## src/rtl/reg_file_mp_pkg.sv

```systemverilog
// Shared definitions for the multi-read-port register file.
// Optional feature macro: ZERO_REG_EN (register 0 hardwired to zero).
package reg_file_mp_pkg;

  localparam logic OFF = 1'b0;
  localparam logic ON  = 1'b1;

  localparam int BIT_DATA = 8;
  localparam int SZB_DEF  = 4;
  localparam int SZA_DEF  = 2 ** SZB_DEF;

endpackage

```

## src/rtl/reg_file_mp_if.sv

```systemverilog
// Bus bundle between the decode-side driver and the register file.
// Optional feature macro: ZERO_REG_EN (no effect on the bundle itself).
interface reg_file_mp_if #(
  parameter int BIT = 8,
  parameter int SZB = 4,
  parameter int NRP = 2
);
  localparam int SZA = 2 ** SZB;

  logic [NRP-1:0]     re;
  logic [NRP*SZB-1:0] addr_rs;
  logic [NRP*BIT-1:0] rs;
  logic [NRP-1:0]     rs_vld;
  logic               we;
  logic [SZB-1:0]     addr_rd;
  logic [BIT-1:0]     rd;
  logic               lock;
  logic [SZB-1:0]     addr_lk;
  logic [SZA-1:0]     busy;
  logic [SZA*BIT-1:0] dbg_regs;

  modport master (
    output re, addr_rs, we, addr_rd, rd, lock, addr_lk,
    input  rs, rs_vld, busy, dbg_regs
  );

  modport slave (
    input  re, addr_rs, we, addr_rd, rd, lock, addr_lk,
    output rs, rs_vld, busy, dbg_regs
  );
endinterface

```

## src/rtl/reg_file_mp_scoreboard.sv

```systemverilog
// Write-pending scoreboard: one busy bit per register, set by lock, cleared by write.
// Optional feature macro: ZERO_REG_EN (filtering is done by the parent).
module reg_scoreboard
  import reg_file_mp_pkg::*;
#(
  parameter int SZB = SZB_DEF
) (
  input  logic              clock,
  input  logic              reset,
  input  logic              lock,
  input  logic [SZB-1:0]    addr_lk,
  input  logic              we,
  input  logic [SZB-1:0]    addr_rd,
  output logic [2**SZB-1:0] busy,
  output logic [2**SZB-1:0] eff_busy
);
  localparam int SZA = 2 ** SZB;

  logic [SZA-1:0] busy_q;
  logic [SZA-1:0] busy_d;

  // NOTE: busy_d starts from busy_q so every path assigns it and no latch is inferred.
  always_comb begin
    busy_d = busy_q;
    if (we)   busy_d[addr_rd] = OFF;
    // Applied after the clear so a same-cycle lock wins over the write.
    if (lock) busy_d[addr_lk] = ON;
  end

  // NOTE: sequential state uses non-blocking assignments only.
  always_ff @(posedge clock or posedge reset) begin
    if (reset) busy_q <= '0;
    else       busy_q <= busy_d;
  end

  assign busy     = busy_q;
  // The next-state vector already folds in same-cycle writes and locks.
  assign eff_busy = busy_d;

endmodule

```

## src/rtl/reg_file_mp.sv

```systemverilog
// Multi-read-port register file with write-first bypass and busy scoreboard.
// Optional feature macro: ZERO_REG_EN (register 0 hardwired to zero).
module reg_file_mp
  import reg_file_mp_pkg::*;
#(
  parameter int BIT = BIT_DATA,
  parameter int SZB = SZB_DEF,
  parameter int NRP = 2
) (
  input  logic       clock,
  input  logic       reset,
  reg_file_mp_if.slave bus
);
  localparam int SZA = 2 ** SZB;

  logic           we_eff;
  logic           lock_eff;
  logic [SZA-1:0] eff_busy;

`ifdef ZERO_REG_EN
  assign we_eff   = bus.we   && (bus.addr_rd != '0);
  assign lock_eff = bus.lock && (bus.addr_lk != '0);
`else
  assign we_eff   = bus.we;
  assign lock_eff = bus.lock;
`endif

  reg_scoreboard #(.SZB(SZB)) u_scoreboard (
    .clock    (clock),
    .reset    (reset),
    .lock     (lock_eff),
    .addr_lk  (bus.addr_lk),
    .we       (we_eff),
    .addr_rd  (bus.addr_rd),
    .busy     (bus.busy),
    .eff_busy (eff_busy)
  );

  logic [BIT-1:0] regf_q [SZA];
  logic [BIT-1:0] regf_d [SZA];

  always_comb begin
    regf_d = regf_q;
    if (we_eff) regf_d[bus.addr_rd] = bus.rd;
  end

  // NOTE: the array is reset because the first read after reset must return 0.
  always_ff @(posedge clock or posedge reset) begin
    if (reset) begin
      for (int i = 0; i < SZA; i++) regf_q[i] <= '0;
    end else begin
      regf_q <= regf_d;
    end
  end

  for (genvar p = 0; p < NRP; p++) begin : g_rport
    logic [SZB-1:0] addr;
    logic [BIT-1:0] rs_q, rs_d;
    logic           vld_q, vld_d;
    logic           byp;

    assign addr = bus.addr_rs[SZB*p +: SZB];
    assign byp  = we_eff && (bus.addr_rd == addr);

    always_comb begin
      rs_d  = rs_q;
      vld_d = OFF;
      if (bus.re[p]) begin
        rs_d  = byp ? bus.rd : regf_q[addr];
        vld_d = ~eff_busy[addr];
      end
    end

    always_ff @(posedge clock or posedge reset) begin
      if (reset) begin
        rs_q  <= '0;
        vld_q <= OFF;
      end else begin
        rs_q  <= rs_d;
        vld_q <= vld_d;
      end
    end

    assign bus.rs[BIT*p +: BIT] = rs_q;
    assign bus.rs_vld[p]        = vld_q;
  end

  for (genvar i = 0; i < SZA; i++) begin : g_dbg
    assign bus.dbg_regs[BIT*i +: BIT] = regf_q[i];
  end

endmodule

```

## src/flat_wrapper.sv

```systemverilog
// flat-port wrapper written by rule: the top's interface ports become plain ports
module reg_file_mp_flat import reg_file_mp_pkg::*;
#(
  parameter int BIT = BIT_DATA,
  parameter int SZB = SZB_DEF,
  parameter int NRP = 2
)
  (clock, reset, bus_re, bus_addr_rs, bus_we, bus_addr_rd, bus_rd, bus_lock, bus_addr_lk, bus_rs, bus_rs_vld, bus_busy, bus_dbg_regs);
  reg_file_mp_if #(.BIT(BIT), .SZB(SZB), .NRP(NRP)) bus_i ();
  input  logic clock;
  input  logic reset;
  input wire logic [$bits(bus_i.re)-1:0] bus_re;
  input wire logic [$bits(bus_i.addr_rs)-1:0] bus_addr_rs;
  input wire logic [$bits(bus_i.we)-1:0] bus_we;
  input wire logic [$bits(bus_i.addr_rd)-1:0] bus_addr_rd;
  input wire logic [$bits(bus_i.rd)-1:0] bus_rd;
  input wire logic [$bits(bus_i.lock)-1:0] bus_lock;
  input wire logic [$bits(bus_i.addr_lk)-1:0] bus_addr_lk;
  output wire logic [$bits(bus_i.rs)-1:0] bus_rs;
  output wire logic [$bits(bus_i.rs_vld)-1:0] bus_rs_vld;
  output wire logic [$bits(bus_i.busy)-1:0] bus_busy;
  output wire logic [$bits(bus_i.dbg_regs)-1:0] bus_dbg_regs;
  assign bus_i.re = bus_re;
  assign bus_i.addr_rs = bus_addr_rs;
  assign bus_i.we = bus_we;
  assign bus_i.addr_rd = bus_addr_rd;
  assign bus_i.rd = bus_rd;
  assign bus_i.lock = bus_lock;
  assign bus_i.addr_lk = bus_addr_lk;
  assign bus_rs = bus_i.rs;
  assign bus_rs_vld = bus_i.rs_vld;
  assign bus_busy = bus_i.busy;
  assign bus_dbg_regs = bus_i.dbg_regs;
  reg_file_mp #(.BIT(BIT), .SZB(SZB), .NRP(NRP)) u_core (.clock(clock), .reset(reset), .bus(bus_i));
endmodule
```

## config.mk

```make
export PLATFORM = ihp-sg13g2
export DESIGN_NAME = reg_file_mp_flat
export DESIGN_NICKNAME = d
export VERILOG_FILES = /design/src/rtl/reg_file_mp_pkg.sv /design/src/rtl/reg_file_mp_if.sv /design/src/rtl/reg_file_mp_scoreboard.sv /design/src/rtl/reg_file_mp.sv /design/src/flat_wrapper.sv
export SDC_FILE = /design/constraint.sdc
export NUM_CORES = 1
export LEC_CHECK = 0
export BUFFER_PORTS_ARGS = -buffer_cell sg13g2_buf_1
export CORE_UTILIZATION = 30
export DETAILED_ROUTE_END_ITERATION = 16
export GPL_TIMING_DRIVEN = 0
export HOLD_SLACK_MARGIN = 0.02
export PLACE_DENSITY = 0.51
export SYNTH_ARGS = -nofsm -noshare
export SYNTH_HDL_FRONTEND = slang
export SYNTH_SLANG_ARGS = --single-unit
```

## constraint.sdc

```tcl
create_clock -name clock -period 3.9 [get_ports clock]
set_input_delay 0.39 -clock clock [delete_from_list [all_inputs] [get_ports clock]]
set_output_delay 0.39 -clock clock [all_outputs]
set_load 0.01 [all_outputs]
```

==> results of run 1 <==
[per-layer routing]
layer   part of all wire  vias up  track usage
Metal1                 -     3331            -
Metal2              0.51     3393        0.229
Metal3              0.47      129        0.162
Metal4             0.022        0      0.00208
Metal5                 0        -            0
[cell type report]
| type | instances | area, um2 |
|---|---|---|
| fill | 3344 | 34100 |
| sequential | 162 | 7940 |
| multi-input combinational | 427 | 7530 |
| timing repair buffer | 244 | 1770 |
| clock buffer | 49 | 1500 |
| buffer | 79 | 873 |
| inverter | 9 | 49.0 |
| clock inverter | 2 | 10.9 |
[metrics by stage]
stage               instances  hold slack, ns
floorplan                 677           0.300
global placement          844           0.285
detailed placement        921           0.289
CTS                       972           0.183
global route              972           0.189
finish                    972           0.228
[flip-flops by register name, indices dropped and copies added, names as in the netlist]
| name | count |
|---|---|
| u_core.g_rport.vld_q | 2 |
| u_core.g_rport.rs_q | 16 |
| u_core.u_scoreboard.busy | 16 |
| u_core.bus.dbg_regs | 128 |
[cell usage after synthesis, types with 2 or more instances]
cell type	count
a21o_1	4
a21oi_1	40
a221oi_1	7
a22oi_1	2
and2_1	3
and3_1	9
buf_1	39
buf_2	14
buf_4	19
buf_8	6
dfrbpq_1	162
inv_1	9
mux2_1	131
mux4_1	80
nand2_1	13
nand2b_1	11
nand3_1	8
nand3b_1	10
nand4_1	6
nor2_1	32
nor2b_1	23
nor3_1	4
nor3_2	2
o21ai_1	22
or2_1	4
or4_1	3
xnor2_1	7
xor2_1	2
[cells by family (layout without fill, tap and decap cells)]
kind of cell / count (synthesis) / count (layout)
muxes: 211 / 211
DFF: 162 / 162
and+or+nand+nor: 132 / 132
buffers and inverters: 88 / 383
AOI/OAI and AO/OA: 75 / 75
xor gates and xnor gates: 9 / 9
[cell usage in the layout, fill, tap and decap left out, drive strengths merged]
cell type	netlist	layout
a21o	4	4
a21oi	40	40
a221oi	7	7
a22oi	2	2
and2	3	3
and3	9	9
and4	1	1
buf	79	372
dfrbpq	162	162
inv	9	11
mux2	131	131
mux4	80	80
nand2	13	13
nand2b	11	11
nand3	8	8
nand3b	10	10
nand4	6	6
nor2	33	33
nor2b	24	24
nor3	6	6
nor4	1	1
o21ai	22	22
or2	4	4
or4	3	3
xnor2	7	7
xor2	2	2
[where the power goes]
part	total, mW	internal [mW]	switching, mW
logic	1.07	0.548	0.518
registers	2.96	2.73	0.231
clock network	1.80	1.22	0.585
[how the worst max path moves through the flow]
stage | endpoint | slack, ns | depth (start not counted)
2_1_floorplan | u_core.bus.dbg_regs[0]$_DFFE_PP0P_ | 0.55 | 1
3_3_place_gp | u_core.bus.dbg_regs[65]$_DFFE_PP0P_ | -0.84 | 2
3_5_place_dp | u_core.g_rport[1].rs_q[6]$_DFFE_PP0P_ | 1.55 | 9
4_1_cts | u_core.g_rport[1].rs_q[6]$_DFFE_PP0P_ | 1.92 | 9
5_1_grt | u_core.g_rport[1].rs_q[6]$_DFFE_PP0P_ | 1.81 | 9
6_report | u_core.g_rport[1].rs_q[1]$_DFFE_PP0P_ | 1.84 | 10
[worst max-delay path, cell delays in order]
cell and delay, ns:
buf_4 0.11, buf_4 0.14, buf_1 0.41, xor2_1 0.18
nor3_2 0.38, buf_4 0.23, buf_1 0.21, nor2b_1 0.07
a21oi_1 0.10, a21oi_1 0.08
==> impl_metrics.toml, run 1 <==
[sta]
max_freq_ghz = 0.486
min_period_ns = 2.06
max-slew-margin-rel = 0.765
timing.final.crit_share = 0.528
setup_slack_ns = 1.84
rsz0062_at_grt = "no"
clock-skew-final_ns = 0.0136
worst_pin_slew_ns = 0.589
drv_slew = 0
drv_fanout = 1
hold_viol = 0
fin_setup_tns_ns = 0
setup_viol_count_final = 0

[placed_design]
place_ws_ns = 1.55
port_buffers = 167
dpl_cell_area_um2 = 18200
gp_congestion = 0.528
post-dp-hpwl_um = 41500

[floorplanning]
die_y_um = 269
coreArea_um2 = 53800
nWellTaps = 0
io_pins = 192
die_area_um2 = 72200
die_w_um = 269
std_cell_rows = 61
initial_core_util = 0.305

[logic_synthesis]
synth_xor_area_frac = 0.00797
synth_cell_types = 33
synth-main-ff-cell = "dfrbpq_1"
synth_top_area_frac = 0.484
synth_comb_area_leader = "multiplexers"
synthMuxAreaShare = 0.331
synth_compound_area_frac = 0.0449
syn_area_per_cell_um2 = 24.2
synthesis.area_um2 = 16400
yosys_warnings = 1
ys_seq_area_frac = 0.484
synth.area.top_cells = "dfrbpq_1 (48%), mux4_1 (19%), mux2_1 (15%)"
syn_nets = 707
synthSimpleGateAreaFrac = 0.0756
synth-seq-cells = 162
synth_cells = 677
synth_top_cell_by_area = "dfrbpq_1"

[clock_tree]
cts_resized = 0
cts.sinks = 162
cts_buffers = 49
cts_tree = "done"
htree_levels = 5
clk_pin_slew_ns = 0.03
cts_max_path_buffers = 3
cts_setup_buffers = 0
root_buffer = "buf_8"
clk_latency_ns = 0.38
ctsHoldBuffers = 0

[route]
wl_per_cell_um = 55.4
wl_metal3_um = 25400
antenna_left = 0
drc_errors = 0
metal4WireLength_um = 1210
drt-pass1-iter-count = 5
vias_per_cell = 7.05
wl_metal2_um = 27300
finalWirelength_um = 53900
vias = 6853
drt_iter0_drc = 397

[layout]
finalCoreUtilization = 0.366
drive_above_1_share = 0.0957
n_antenna_cell = 0
fin_area_um2 = 19700
fin_nets = 1002
synthToLayoutAreaGrowth_pct = 20.0

[global_routing]
grt_pass1_vias = 7311
grt_overflow_total = 0
grt_max_degree = 17
grt_antenna_before_repair = 0
grt_use_total = 0.0967
grt_first_pass_wirelength_um = 72900

[critical_path]
r2r_cells = 5
worst_setup_path_end_kind = "register"
path_class = "input pin to register"
r2r_start = "u_core.bus.dbg_regs[62]$_DFFE_PP0P_"
critPathLaunchType = "input pin"
path_max_fanout = 8
rrSetupSlack_ns = 2.86
r2r_end = "u_core.g_rport[1].rs_q[6]$_DFFE_PP0P_"
required_ns = 4.15
worstPathArrival_ns = 2.31
cp-startpoint = "bus_addr_rs[6]"

[run]
maxCapViolCount = 0

[hold_path]
hold_path_startpoint = "bus_rd[7]"
holdPathStages = 2
hold_end = "u_core.bus.dbg_regs[79]$_DFFE_PP0P_"
hold_path_class = "input pin to register"

[pwr]
ir_worst_vdd_v = 0.00516
power_density_nw_per_um2 = 296
power.total_mw = 5.83
p_leak_nw = 2260

[status]
status = "finished with violations"
violations = "fanout limit"
(Power assumes the default switching activity.)
==> run 2, diff against run 1 <==
ABC_AREA = 1   (was not set)
PLACE_DENSITY = 0.5   (was 0.51)
clock period = 1.95 ns   (was 3.9 ns; I/O delays follow)
==> run 2 against run 1 <==
  * The flow still finishes with violations (fanout limit)
  * Via count is 58% higher
  * Clock skew is 0.0039 ns higher
  * Cell count is 59% higher
  * Total power is 95% higher
  * Synthesized cell count is 77% higher
  * Clock power is 100% higher
  * Non-clock buffer count is 61 higher
  * Register-to-register slack worse by 2.0 ns
  * Sequential power is 96% higher
==> impl_metrics.toml, run 2 <==
[status]
status = "finished with violations"
violations = "fanout limit"

[global_routing]
grt_use_total = 0.121
grt_first_pass_wirelength_um = 94100
grt_pass1_vias = 10385
grt_overflow_total = 0
grt_antenna_before_repair = 0
grt_max_degree = 17

[clock_tree]
root_buffer = "buf_8"
cts_buffers = 49
cts_tree = "done"
clk_latency_ns = 0.38
htree_levels = 5
cts_max_path_buffers = 3
cts.sinks = 162
clk_pin_slew_ns = 0.03

[placed_design]
place_ws_ns = -0.121
gp_congestion = 0.561
port_buffers = 179
place_inst = 1490
post-dp-hpwl_um = 56900
dpl_cell_area_um2 = 18900

[sta]
drv_slew = 0
fin_setup_tns_ns = 0
drv_fanout = 1
max-slew-margin-rel = 0.839
setup_viol_count_final = 0
rsz0062_at_grt = "no"
setup_slack_ns = 0.141
worst_pin_slew_ns = 0.403
timing.final.crit_share = 0.928
clock-skew-final_ns = 0.0175
min_period_ns = 1.81
hold_viol = 0
max_freq_ghz = 0.553
fin_hold_ws_ns = 0.0614

[route]
wl_metal2_um = 30100
vias = 10856
drc_errors = 0
vias_per_cell = 7.04
finalWirelength_um = 69300
antenna_left = 0
wl_per_cell_um = 44.9
drt_iter0_drc = 943
metal4WireLength_um = 6060
drt-pass1-iter-count = 5
wl_metal3_um = 32700

[critical_path]
path_max_fanout = 8
crit_path_end = "u_core.g_rport[1].rs_q[4]$_DFFE_PP0P_"
path_class = "input pin to register"
critPathLaunchType = "input pin"
worstPathArrival_ns = 2.05
cp-startpoint = "bus_addr_rs[4]"
r2r_start = "u_core.bus.dbg_regs[26]$_DFFE_PP0P_"
rrSetupSlack_ns = 0.84
r2r_cells = 8
r2r_end = "u_core.g_rport[1].rs_q[2]$_DFFE_PP0P_"
worst_setup_path_end_kind = "register"
required_ns = 2.19

[logic_synthesis]
synth_cells = 1201
syn_area_per_cell_um2 = 14.0
synth_most_common_cell = "o21ai_1"
synth_top_cell_by_area = "dfrbpq_1"
syn_nets = 1231
synth-main-ff-cell = "dfrbpq_1"
synth-seq-cells = 162
ys_seq_area_frac = 0.471
synth_cell_types = 26
yosys_warnings = 1
ys_top_cells_by_count = "o21ai_1 (272), nand2_1 (203), dfrbpq_1 (162)"
synth_top_area_frac = 0.471
synth.area.top_cells = "dfrbpq_1 (47%), o21ai_1 (15%), nand2_1 (8.8%)"
synthesis.area_um2 = 16800

[floorplanning]
die_w_um = 272
die_area_um2 = 73900
io_pins = 192
initial_core_util = 0.304
coreArea_um2 = 55500
die_y_um = 272
std_cell_rows = 62
nWellTaps = 0

[layout]
fin_area_um2 = 20500
finalNonFillerCells = 1543
fin_nets = 1573
layout_commonest_cell = "buf_1"
drive_above_1_share = 0.0940
finalCoreUtilization = 0.369
mostFrequentLayoutCells = "buf_1 (344), o21ai_1 (272), nand2_1 (203), dfrbpq_1 (162), nand3_1 (153)"
synthToLayoutAreaGrowth_pct = 21.7
n_antenna_cell = 0
largest_reg_flops = 128

[hold_path]
hold_path_class = "input pin to register"

[pwr]
power.total_mw = 11.3
ir_worst_vdd_v = 0.00701
p_leak_nw = 2270
power_density_nw_per_um2 = 554

[run]
maxCapViolCount = 0
run 2: cell count changes in the layout (fill, tap and decap cells not counted), sizes merged, moves of 80 or more:
cell / delta
o21ai: +250
nand2: +224
nand3: +145
mux2: -130
a21oi: +93
inv: +90
mux4: -80
run 2: repair_timing:
action,in CTS,in global routing
endpoints found under the hold margin,2,0
endpoints found under the setup margin,0,0
setup buffers,0,0
hold buffers,2,0
gates resized for setup,0,0
run 2: final cells by class:
class | count | area, um2
fill | 3692 | 35000
sequential | 162 | 7940
multi-input combinational | 847 | 7480
timing repair buffer | 291 | 2130
clock buffer | 49 | 1500
buffer | 93 | 855
inverter | 99 | 564
clock inverter | 2 | 10.9
run 2: kinds of logic after synthesis:
kind of cell | after synthesis | synth area share
compound gates | 409 | 0.221
xor+xnor | 3 | 0.00259
buf+inv | 192 | 0.0842
flops | 162 | 0.471
mux | 1 | 0.00108
simple gates | 434 | 0.220
run 2: worst min-delay path by stage:
stage          cells after the start  slack [ns]                             startpoint                                    end
6_report                           3        0.06                              bus_rd[2]    u_core.bus.dbg_regs[42]$_DFFE_PP0P_
5_1_grt                            3        0.05                              bus_rd[5]    u_core.bus.dbg_regs[45]$_DFFE_PP0P_
4_1_cts                            3        0.03                              bus_rd[5]    u_core.bus.dbg_regs[45]$_DFFE_PP0P_
3_5_place_dp                       2        0.28  u_core.g_rport[0].rs_q[4]$_DFFE_PP0P_  u_core.g_rport[0].rs_q[4]$_DFFE_PP0P_
3_3_place_gp                       2        0.28  u_core.g_rport[1].rs_q[6]$_DFFE_PP0P_  u_core.g_rport[1].rs_q[6]$_DFFE_PP0P_
2_1_floorplan                      2        0.29  u_core.g_rport[1].rs_q[5]$_DFFE_PP0P_  u_core.g_rport[1].rs_q[5]$_DFFE_PP0P_
run 2: layer usage:
metal	GRT usage	vias to the layer above	share of wire
Metal5	0.00169	-	0.0075
Metal4	0.0144	48	0.087
Metal3	0.206	672	0.47
Metal2	0.268	5237	0.43
Metal1	-	4899	-
run 2: worst max-delay path: stages:
cell and delay [ns]:
buf_4 0.09, buf_1 0.24, inv_1 0.11, buf_4 0.11, buf_1 0.19, buf_2 0.17
buf_1 0.23, a21oi_1 0.13, o21ai_1 0.08, nand3_1 0.07, nand3_1 0.21, and3_1 0.15
o21ai_1 0.08
run 2: power by group:
| group | internal [mW] | total, mW | switching [mW] |
|---|---|---|---|
| clock network | 2.44 | 3.63 | 1.19 |
| registers | 5.34 | 5.80 | 0.460 |
| logic | 0.639 | 1.91 | 1.27 |
| total | 8.42 | 11.3 | 2.92 |
